[src/rtl/vec_load_gather.sv]
// Strided vector load: fetches 1/4/16 words at base+i*stride and packs them into one RF write; latency N+2 from start at full rate.
// Backpressure: requests hold address/valid until mem_req_ready; in-flight reads capped at MAX_OUT, responses accepted unconditionally.
module vec_load_gather #(
  parameter int ADDR_W  = 32,
  parameter int MAX_OUT = 4
) (
  input  logic              clk,
  input  logic              rst,
  input  logic              start,
  input  logic [ADDR_W-1:0] base,
  input  logic [ADDR_W-1:0] stride,
  input  logic [1:0]        vl,
  input  logic [4:0]        vd,
  output logic              busy,
  output logic              done,
  output logic              err,
  output logic              mem_req_valid,
  input  logic              mem_req_ready,
  output logic [ADDR_W-1:0] mem_req_addr,
  input  logic              mem_rsp_valid,
  input  logic [31:0]       mem_rsp_data,
  output logic              rf_we,
  output logic [1:0]        rf_vl,
  output logic [4:0]        rf_wa,
  output logic [511:0]      rf_wd
);

  typedef enum logic [1:0] {IDLE, FETCH, WRITE} state_t;

  localparam logic [4:0] MAX_OUT_C = 5'(MAX_OUT);

  state_t            state, state_nxt;
  logic [ADDR_W-1:0] addr_q, stride_q;
  logic [1:0]        vl_q;
  logic [4:0]        vd_q;
  logic [4:0]        req_cnt, rsp_cnt, n_elem, inflight;
  logic [511:0]      data_q;
  logic              rej_q;
  logic              start_ok, cmd_ok, req_fire, rsp_fire;

  function automatic logic [4:0] elems(input logic [1:0] code);
    case (code)
      2'b00:   return 5'd1;
      2'b01:   return 5'd4;
      default: return 5'd16;
    endcase
  endfunction

  // Element count only meaningful for legal codes; illegal ones are rejected before use.
  assign cmd_ok   = (vl != 2'b11) && (({1'b0, vd} + {1'b0, elems(vl)}) <= 6'd32);
  assign start_ok = (state == IDLE) && start;
  assign n_elem   = elems(vl_q);
  assign inflight = req_cnt - rsp_cnt;

  assign mem_req_valid = (state == FETCH) && (req_cnt < n_elem) && (inflight < MAX_OUT_C);
  assign mem_req_addr  = addr_q;
  assign req_fire      = mem_req_valid && mem_req_ready;
  assign rsp_fire      = (state == FETCH) && mem_rsp_valid && (rsp_cnt < n_elem);

  assign rf_wd = data_q;
  assign rf_wa = vd_q;
  assign rf_vl = vl_q;

  always_comb begin
    state_nxt = state;
    busy      = 1'b0;
    rf_we     = 1'b0;
    done      = rej_q;
    err       = rej_q;
    case (state)
      IDLE: begin
        if (start && cmd_ok) state_nxt = FETCH;
      end
      FETCH: begin
        busy = 1'b1;
        if (rsp_fire && (rsp_cnt + 5'd1 == n_elem)) state_nxt = WRITE;
      end
      WRITE: begin
        busy      = 1'b1;
        rf_we     = 1'b1;
        done      = 1'b1;
        state_nxt = IDLE;
      end
      default: state_nxt = IDLE;
    endcase
  end

  always_ff @(posedge clk) begin
    if (rst) begin
      state    <= IDLE;
      addr_q   <= '0;
      stride_q <= '0;
      vl_q     <= '0;
      vd_q     <= '0;
      req_cnt  <= '0;
      rsp_cnt  <= '0;
      data_q   <= '0;
      rej_q    <= 1'b0;
    end else begin
      state <= state_nxt;
      rej_q <= start_ok && !cmd_ok;
      if (start_ok) begin
        addr_q   <= base;
        stride_q <= stride;
        vl_q     <= vl;
        vd_q     <= vd;
        req_cnt  <= '0;
        rsp_cnt  <= '0;
        data_q   <= '0;
      end else begin
        // Running address replaces base + req_cnt*stride; wraps naturally at ADDR_W.
        if (req_fire) begin
          req_cnt <= req_cnt + 5'd1;
          addr_q  <= addr_q + stride_q;
        end
        if (rsp_fire) begin
          data_q[{rsp_cnt[3:0], 5'b0} +: 32] <= mem_rsp_data;
          rsp_cnt <= rsp_cnt + 5'd1;
        end
      end
    end
  end

endmodule

[config.mk]
export PLATFORM = asap7
export DESIGN_NAME = vec_load_gather
export DESIGN_NICKNAME = d
export VERILOG_FILES = /design/src/rtl/vec_load_gather.sv
export SDC_FILE = /design/constraint.sdc
export NUM_CORES = 1
export LEC_CHECK = 0
export BUFFER_PORTS_ARGS = -buffer_cell BUFx3_ASAP7_75t_R
export CAP_MARGIN = 30
export CORE_MARGIN = 1.2
export CORE_UTILIZATION = 35
export CORNER = BC
export DETAILED_ROUTE_END_ITERATION = 10
export GPL_ROUTABILITY_DRIVEN = 0
export GPL_TIMING_DRIVEN = 0
export PLACE_DENSITY = 0.6
export SETUP_SLACK_MARGIN = 5.0
export SYNTH_ARGS = -nofsm -noshare
export SYNTH_HDL_FRONTEND = slang
export SYNTH_SLANG_ARGS = --single-unit
[constraint.sdc]
# times in ps, capacitances in fF
create_clock -name clk -period 410 [get_ports clk]
set_input_delay 61.5 -clock clk [delete_from_list [all_inputs] [get_ports clk]]
set_output_delay 61.5 -clock clk [all_outputs]
set_load 2 [all_outputs]
==> results of run 1 <==
-- critical path: stages, from the launching register on --
cell	delay, ps
DFFHQNx1	44
INVx1	20
AO22x1	26
NAND2x1	13
FAx1	15
XNOR2x2	25
XNOR2x2	25
AND5x1	18
OA211x2	27
AOI21x1	34
NAND2x1	34
BUFx2	34
OA211x2	33
OA21x2	17
-- power by group through the flow --
stage	registers (mW)	logic [mW]	clock network (mW)
2_1_floorplan	2.33	0.435	0
5_1_grt	2.26	0.629	1.78
4_1_cts	2.26	0.607	1.72
6_report	2.26	0.610	1.72
3_3_place_gp	2.33	0.597	0
3_5_place_dp	2.33	0.598	0
-- final timing paths --
| check | startpoint | end | slack [ps] | cells after the start |
|---|---|---|---|---|
| max | rsp_cnt[0] | mem_req_addr[15] | 27 | 13 |
| min | mem_rsp_data[3] | rf_wd[483] | 9 | 2 |
| max reg2reg | rsp_cnt[0] | mem_req_addr[15] | 27 | 13 |
| min reg2reg | req_cnt[4] | req_cnt[4] | 41 | 1 |
-- logic make-up after synthesis --
kind of cell	synth area share
DFF	0.431
and+or+nand+nor	0.178
xor gates and xnor gates	0.0317
adders and majority gates	0.00589
buffers and inverters	0.114
AOI/OAI and AO/OA	0.239
-- layout make-up --
| type | instances | area [sq um] |
|---|---|---|
| fill | 5954 | 656 |
| multi-input combinational | 1763 | 184 |
| sequential | 596 | 174 |
| timing repair buffer | 695 | 60.3 |
| inverter | 576 | 25.2 |
| buffer | 281 | 20.7 |
| clock buffer | 50 | 12.6 |
| tap | 313 | 9.13 |
| clock inverter | 8 | 1.37 |
-- timing repair --
item / 4_1_cts / 5_1_grt
gates resized for setup: 0 / 0
hold buffers: 35 / 0
endpoints found under the hold margin: 34 / 0
-- synth_stat cells, types with 28 or more instances --
master    count  area share
INVx1       576       0.062
OR2x2       158       0.034
AO21x1      195       0.042
XOR2x2       28       0.011
NOR2x1       30      0.0065
AND3x1       49       0.011
OA21x2       57       0.014
AND2x2      149       0.032
NAND2x1     293       0.064
OA211x2     526        0.15
XNOR2x2      44       0.018
BUFx2       275       0.050
OR3x1        33      0.0072
AND4x1       63       0.016
DFFHQNx1    596        0.43
-- layer usage --
metal	vias up	global-route usage	routed length [um]
M7	-	0	0
M6	0	0	4
M5	8	0.0278	543
M4	449	0.0522	2050
M3	2623	0.258	6900
M2	18400	0.302	5630
M1	12000	-	-
-- registers in the layout, summed over array words and instances, names as in the netlist --
| register | cells |
|---|---|
| rsp_cnt | 5 |
| stride_q | 32 |
| mem_req_addr | 32 |
| rf_vl | 2 |
| state | 2 |
| rf_wd | 512 |
| err | 1 |
| req_cnt | 5 |
| rf_wa | 5 |
-- stage by stage --
stage	instances	cell area, sq um	hold slack [ps]	utilization	worst slack (ps)
2_1_floorplan	3216	403	39.3	-	84.7
3_3_place_gp	4189	470	40.4	0.411	33.8
3_5_place_dp	4189	470	40.8	0.411	33.1
4_1_cts	4282	487	2.74	0.426	31.9
5_1_grt	4282	487	2.69	0.426	19.1
6_report	4282	487	9.48	0.426	26.9
==> qor.csv, run 1 <==
stage,metric,value,unit
sta,worst_pin_slew,84.6,ps
critical_path,end_kind,register,
detailed_routing,first_pass_iters,4,
grt,grt_pass1_wl,20200,um
pwr,p_clk_frac,0.374,
grt,grt_pass1_vias,27800,
pwr,peakVddDrop,4100,uV
cells_and_area,area_growth,20.7,%
yosys,synth_area,403,sq um
die,dieArea,1320,sq um
sta,max_freq,2.61,GHz
sta,slew_viol_final,0,
detailed_routing,postRouteAntennaNets,0,
clock_network,cts_root_buf,BUFx8,
yosys,synthArstFlopShare,0,
pwr,total_power,4.58,mW
yosys,synthDistinctLibCells,39,
sta,fin_skew,7.92,ps
die,io_pins,664,
die,start_util,0.353,
yosys,yosysWarnings,1,
clock_network,tritoncts,done,
detailed_routing,drtIter0Drc,798,
critical_path,cp.required,478,ps
sta,min_period,383,ps
sta,hold_viol,0,
pwr,pwr-share-seq,0.492,
cells_and_area,nNetsFinal,4057,
die,core,1140,sq um
sta,grt_setup_unrepaired,no,
clock_network,post-cts-setup-buffers,0,
yosys,synth-seq-cells,596,
grt,grt_overflow_total,0,
yosys,syn_nets,3326,
clock_network,cts_buffers,34,
yosys,netlist_instances,3216,
detailed_routing,drc_errors,0,
clock_network,clk_path_buf_depth,3,
cells_and_area,most-common-layout-cells,"BUFx3, DFFHQNx1, INVx1",
pwr,p_leak,359,nW
pwr,p_comb_frac,0.133,
detailed_routing,wl_per_cell,3.53,um
worst_hold_path,hp-class,primary input to register,
yosys,synth_seq_area_share,0.431,
sta,setup_viol,0,
critical_path,cp-start-kind,register,
clock_network,clk_pin_slew,15,ps
clock_network,cts_sinks,596,
sta,relSlewSlack,0.735,
cells_and_area,layout_commonest_cell,BUFx3,
clock_network,clock_latency,76,ps
sta,fin_crit_sh,0.934,
placed_design,numPortBuffers,660,
placed_design,dp_hpwl,11800,um
grt,grtUsageTotal,0.131,
pwr,power_per_cell_area,9420,nW/um^2
pwr,switching_share,0.262,
die,num_rows,125,
sta,finalSetupTns,0,ps
outcome,status,"complete, no violations",
yosys,avgSynthCellArea,0.125,sq um
job,drv_cap,0,
grt,grt_start_max_net_pins,25,
detailed_routing,viasPerCell,7.83,
detailed_routing,num_vias,33500,
yosys,ys.flop_type,DFFHQNx1,
cells_and_area,final_layout_size_suffix_gt1_frac,0.512,
die,die_w,36.3,um
critical_path,cp_data_arrival_time,451,ps
detailed_routing,wl,15100,um
die,die_y,36.3,um
clock_network,htreeDepth,2,
cells_and_area,antennaDiodeCount,0,
pwr,netSwitchingPower,1.20,mW
pwr,p_int,3.38,mW
critical_path,critPathMaxFanout,10,
critical_path,path_class,register to register,
Note: power is estimated with default switching activity, not from simulation.
==> inputs of run 2 (changes only) <==
- clock period: 410 -> 455 ps (I/O delays scaled with it)
==> run 2 against run 1 <==
- sequential share of layout area up 0.17 points
- critical endpoint unchanged
- sequential power down 10%
- final cell count down 0.75%
- largest cell class unchanged
==> qor.csv, run 2 (synthesis gave the netlist of run 1 again) <==
stage,metric,value,unit,change
outcome,status,"complete, no violations",,
placed_design,dp_hpwl,11800,um,unchanged
grt,grt_pass1_vias,27700,,-0.59%
cells_and_area,largest_reg_flops,512,,unchanged
cells_and_area,final_layout_size_suffix_gt1_frac,0.509,,-0.00396
placed_design,placed_cell_area,470,sq um,unchanged
grt,grt_overflow_total,0,,unchanged
worst_hold_path,hp-class,primary input to register,,
pwr,p_comb_frac,0.132,,about the same
detailed_routing,wl_m2,5630,um,about the same
sta,min_period,380,ps,-3.36 ps
cells_and_area,nFillCells,5956,,+0.034%
cells_and_area,multi_input_area,184,sq um,unchanged
clock_network,clk_path_buf_depth,3,,unchanged
grt,grt_start_max_net_pins,25,,unchanged
pwr,p_leak,358,nW,-0.39%
sta,slew_viol_final,0,,unchanged
sta,fin_crit_sh,0.835,,-0.0998
clock_network,cts_buffers,34,,unchanged
detailed_routing,first_pass_iters,4,,unchanged
die,io_pins,664,,unchanged
sta,grt_setup_unrepaired,no,,
die,dieArea,1320,sq um,unchanged
critical_path,end_kind,register,,
job,drv_cap,0,,unchanged
detailed_routing,viasPerCell,7.89,,+0.76%
sta,relSlewSlack,0.732,,-0.00368
sta,finalSetupTns,0,ps,unchanged
die,core,1140,sq um,unchanged
critical_path,path_class,register to register,,
pwr,netSwitchingPower,1.08,mW,-9.9%
critical_path,cp_data_arrival_time,448,ps,-3 ps
sta,setup_viol,0,,unchanged
detailed_routing,postRouteAntennaNets,0,,unchanged
grt,grtUsageTotal,0.131,,-0.000139
grt,grt_pass1_wl,20100,um,-0.20%
clock_network,htreeDepth,2,,unchanged
sta,hold_viol,0,,unchanged
critical_path,cp.required,523,ps,+45 ps
pwr,switching_share,0.263,,about the same
detailed_routing,wl,15100,um,about the same
cells_and_area,layout_commonest_cell,BUFx3,,
detailed_routing,wl_m4,2070,um,+0.78%
pwr,pwr-share-seq,0.493,,about the same
die,die_y,36.3,um,unchanged
detailed_routing,drc_errors,0,,unchanged
cells_and_area,most-common-layout-cells,"BUFx3, DFFHQNx1, INVx1",,
clock_network,clock_latency,76,ps,about the same
detailed_routing,num_vias,33500,,+0.012%
sta,fin_skew,8.13,ps,+0.205 ps
placed_design,numPortBuffers,660,,unchanged
die,start_util,0.353,,unchanged
critical_path,critPathMaxFanout,10,,unchanged
cells_and_area,nNetsFinal,4025,,-0.79%
sta,max_freq,2.63,GHz,+0.89%
die,die_w,36.3,um,unchanged
die,num_rows,125,,unchanged
detailed_routing,drtIter0Drc,812,,+1.8%
cells_and_area,area_growth,20.1,%,
cells_and_area,antennaDiodeCount,0,,unchanged
detailed_routing,routed-wl-m3,6880,um,-0.30%
clock_network,cts_root_buf,BUFx8,,
detailed_routing,wl_per_cell,3.56,um,+0.83%
cells_and_area,seq_area,174,sq um,unchanged
critical_path,cp-start-kind,register,,
sta,worst_pin_slew,85.8,ps,+1.18 ps
pwr,p_clk_frac,0.375,,about the same
pwr,p_int,3.04,mW,-10%
pwr,peakVddDrop,3680,uV,-10%
pwr,power_per_cell_area,8520,nW/um^2,-9.6%
cells_and_area,final_area,484,sq um,-0.48%
clock_network,tritoncts,done,,
clock_network,cts_sinks,596,,unchanged
clock_network,clk_pin_slew,17,ps,+2 ps
[run 2: what timing repair did]
action                                  in CTS  in global routing
setup buffers                                0                  0
resized for setup                            0                  0
hold buffers                                 3                  0
endpoints found under the hold margin        3                  0
endpoints found under the setup margin       0                  0
[run 2: worst paths after layout]
path	to	cells after the start	slack [ps]	startpoint
worst max register to register	mem_req_addr[15]	13	75	rsp_cnt[0]
worst max-delay path	mem_req_addr[15]	13	75	rsp_cnt[0]
worst min-delay path	stride_q[22]	2	10	stride[22]
worst min register to register	req_cnt[4]	1	41	req_cnt[4]
[run 2: layout make-up]
type,instances,area share
Buffer,281,0.0427
Clock buffer,50,0.0261
Clock inverter,8,0.00283
Inverter,576,0.0520
Multi-Input combinational cell,1763,0.379
Sequential cell,596,0.359
Tap cell,313,0.0188
Timing Repair Buffer,663,0.120
[run 2: power by group through the flow]
stage | combinational [mW] | sequential, mW | clock (mW)
global route | 0.560 | 2.03 | 1.60
finish | 0.543 | 2.03 | 1.55
detailed placement | 0.539 | 2.10 | 0
CTS | 0.541 | 2.04 | 1.55
floorplan | 0.392 | 2.10 | 0
global placement | 0.538 | 2.10 | 0
[run 2: worst max-delay path, stage by stage (launching register included)]
cell and delay, ps:
DFFHQNx1 43, INVx1 20, AO22x1 26, NAND2x1 13, FAx1 15, XNOR2x2 25, XNOR2x2 25, AND5x1 18
OA211x2 27, AOI21x1 33, NAND2x1 34, BUFx2 35, OA211x2 33, OA21x2 17
[run 2: metrics by stage]
step	cells	worst slack (ps)	hold WS, ps	util	power, mW
floorplan	3216	130	39.3	-	2.49
global placement	4189	78.8	40.4	0.411	2.64
detailed placement	4189	78.1	40.8	0.411	2.64
CTS	4250	76.9	3.07	0.424	4.13
global route	4250	64.1	4.18	0.424	4.20
finish	4250	75.2	10.0	0.424	4.13
[run 2: routing by layer]
layer	track usage	vias to the layer above	share of wire
M3	0.257	2666	0.45
M4	0.0526	457	0.14
M2	0.301	18500	0.37
M1	-	11900	-
M7	0	-	0
M6	0	0	0.00026
M5	0.0281	8	0.037
==> inputs of run 3 (changes only) <==
- PLACE_DENSITY: 0.6 -> 0.62
- clock period: 455 -> 300 ps (I/O delays scaled with it)
==> run 3 against run 2 <==
- the flow now finishes with violations (negative setup slack)
- clock power grew 63%
- worst setup slack lost 99 ps
- via count grew 2.3%
- wire length grew 0.65%
- die area is the same
- non-clock buffer count grew 149
- clock-buffer cell count grew 3
- first-iteration DRC count grew 3.7%
- cell area grew 3.4%
- critical path type unchanged
- largest cell class unchanged
==> qor.csv, run 3 (synthesis gave the netlist of run 1 again) <==
stage,metric,value,unit,change
cells_and_area,seq_area,174,sq um,about the same
pwr,total_power,6.49,mW,+57%
sta,hold_viol,0,,unchanged
die,core,1140,sq um,unchanged
clock_network,cts_root_buf,BUFx8,,
critical_path,end_kind,register,,
sta,fin_skew,8.56,ps,+0.435 ps
grt,top_usage_layer,M2,,
die,dieArea,1320,sq um,unchanged
critical_path,cp.required,362,ps,-161 ps
cells_and_area,nNetsFinal,4174,,+3.7%
critical_path,path_common_cell,XNOR2x2,,
sta,relSlewSlack,0.769,,+0.0377
cells_and_area,most-common-layout-cells,"BUFx3, DFFHQNx1, INVx1",,
worst_hold_path,min_from,base[27],,
detailed_routing,wl,15200,um,+0.65%
sta,worst_pin_slew,73.8,ps,-12.1 ps
die,start_util,0.353,,unchanged
clock_network,clock_latency,76,ps,about the same
clock_network,clk_path_buf_depth,3,,unchanged
grt,grt_start_max_net_pins,26,,+4.0%
die,die_w,36.3,um,unchanged
clock_network,htreeDepth,2,,unchanged
sta,min_period,324,ps,-56.2 ps
outcome,status,"finished, violations left",,
critical_path,cp-start-kind,register,,
sta,fin_ws,-23.5,ps,-98.8 ps
grt,m3_usage,0.262,,+0.00519
cells_and_area,layout_commonest_cell,BUFx3,,
sta,fin_crit_sh,1.08,,+0.244
detailed_routing,num_vias,34300,,+2.3%
cells_and_area,largest_reg_flops,512,,unchanged
sta,max_freq,3.09,GHz,+17%
job,drv_cap,0,,unchanged
detailed_routing,drc_errors,0,,unchanged
grt,grt_use_m2,0.300,,-0.00124
clock_network,cts_buffers,34,,unchanged
worst_hold_path,hold_depth,4,,+2
critical_path,worst_path_max_delay_cell,DFFHQNx1,,
worst_hold_path,min_to,mem_req_addr[27],,
critical_path,ff2ff_setup_slack,-24,ps,-99 ps
placed_design,numPortBuffers,660,,unchanged
detailed_routing,first_pass_iters,4,,unchanged
sta,grt_setup_unrepaired,yes,,
critical_path,reg2reg_to,mem_req_addr[9],,
cells_and_area,nFillCells,5885,,-1.2%
critical_path,path_cells,"INVx2, AO22x2, NAND2x2, FAx1, XNOR2x2, XNOR2x2, AND5x1, OA211x2, AOI21x1, BUFx3, AND2x4, BUFx6f, BUFx12f, AO21x1, AND2x2",,
cells_and_area,final_layout_size_suffix_gt1_frac,0.531,,+0.0225
outcome,violations,negative setup slack,,
clock_network,tritoncts,done,,
critical_path,critPathMaxFanout,5,,-5
pwr,power_per_cell_area,13000,nW/um^2,+52%
critical_path,critPathMaxStageDelay,42,ps,-2 ps
detailed_routing,drtIter0Drc,842,,+3.7%
cells_and_area,area_growth,24.2,%,
critical_path,path_class,register to register,,
critical_path,reg2reg_depth,15,,+2
worst_hold_path,hp-class,primary input to register,,
placed_design,dp_hpwl,11800,um,-0.49%
grt,grt_overflow_total,0,,unchanged
detailed_routing,wl_per_cell,3.46,um,-2.9%
grt,grt_pass1_vias,28600,,+3.5%
detailed_routing,viasPerCell,7.79,,-1.2%
placed_design,dp_slack,-63.6,ps,-142 ps
cells_and_area,multi_input_area,184,sq um,+0.46%
grt,grtUsageTotal,0.132,,+0.00106
die,num_rows,125,,unchanged
clock_network,clk_pin_slew,16,ps,about the same
pwr,peakVddDrop,6240,uV,+69%
grt,grt_use_m4,0.0560,,+0.00345
grt,grt_pass1_wl,20400,um,+1.4%
pwr,p_leak,374,nW,+4.5%
cells_and_area,antennaDiodeCount,0,,unchanged
sta,slew_viol_final,0,,unchanged
die,io_pins,664,,unchanged
sta,setup_viol,28,,+28
critical_path,r2r_start,rsp_cnt[1],,
detailed_routing,postRouteAntennaNets,0,,unchanged
critical_path,cp_data_arrival_time,386,ps,-62 ps
die,die_y,36.3,um,unchanged
cells_and_area,utilization,0.438,,+0.0143
sta,hold_ws,4.96,ps,-5.08 ps
clock_network,cts_sinks,596,,unchanged
-- run 3: changes by cell type in the layout (fill, tap and decap cells not counted), sizes merged --
cell     before   now
BUF         994  1146
CKINVDC       2     4
INV         582   581
-- run 3: cell type report --
cell class              instances  area share
multi-input cells            1763       0.368
flip-flops and latches        596       0.347
repair buffers                812       0.140
inverters                     576      0.0504
plain buffers                 281      0.0438
clock buffers                  53      0.0278
well taps                     313      0.0182
clock inverters                 9     0.00387
-- run 3: how the worst max path moves through the flow --
stage / cells after the start / slack, ps / end / from
after detailed placement: 13 / -64 / mem_req_addr[31] / rsp_cnt[0]
after global placement: 13 / -66 / mem_req_addr[31] / rsp_cnt[0]
after global routing: 9 / -34 / mem_req_valid / rsp_cnt[1]
after CTS: 9 / -28 / mem_req_valid / rsp_cnt[1]
after floorplan: 13 / -17 / mem_req_addr[29] / rsp_cnt[0]
final: 15 / -24 / mem_req_addr[9] / rsp_cnt[1]
-- run 3: critical path, delay by kind of cell (launching register included) --
| family | cells | cell delay (ps) |
|---|---|---|
| XOR/XNOR | 2 | 52 |
| buffers and inverters | 4 | 59 |
| AND/OR/NAND/NOR | 4 | 52 |
| flip-flops | 1 | 42 |
| AO/OA/AOI/OAI | 4 | 81 |
| adder cells (fa/ha/maj) | 1 | 17 |
-- run 3: per-layer routing --
metal  up-vias  routed length [um]
M1       12200                   -
M2       18900                5520
M3        2734                7040
M4         427                2180
M5           8                 496
M6           0                   6
M7           -                   0
-- run 3: report_power, final --
group / internal, mW / leakage, nW / switching (mW)
combinational: 0.423 / 261 / 0.470
sequential: 3.05 / 98.2 / 0.0345
clock: 1.33 / 14.8 / 1.19
total: 4.80 / 374 / 1.69
-- run 3: repair_timing --
action | 4_1_cts | 5_1_grt
endpoints found under the hold margin | 112 | 0
hold buffers | 118 | 0
setup endpoints to repair | 242 | 226
setup buffers | 24 | 8
pin swaps | 25 | 12
gates resized for setup | 46 | 38
gates cloned | 1 | 1
-- run 3: per-stage QoR --
| step | cell area (sq um) | setup TNS, ps | cells |
|---|---|---|---|
| after detailed placement | 470 | -1553 | 4189 |
| final | 501 | -403 | 4403 |
| after global routing | 501 | -682 | 4403 |
| after global placement | 470 | -1634 | 4189 |
| after CTS | 499 | -316 | 4394 |
| after floorplan | 403 | -139 | 3216 |
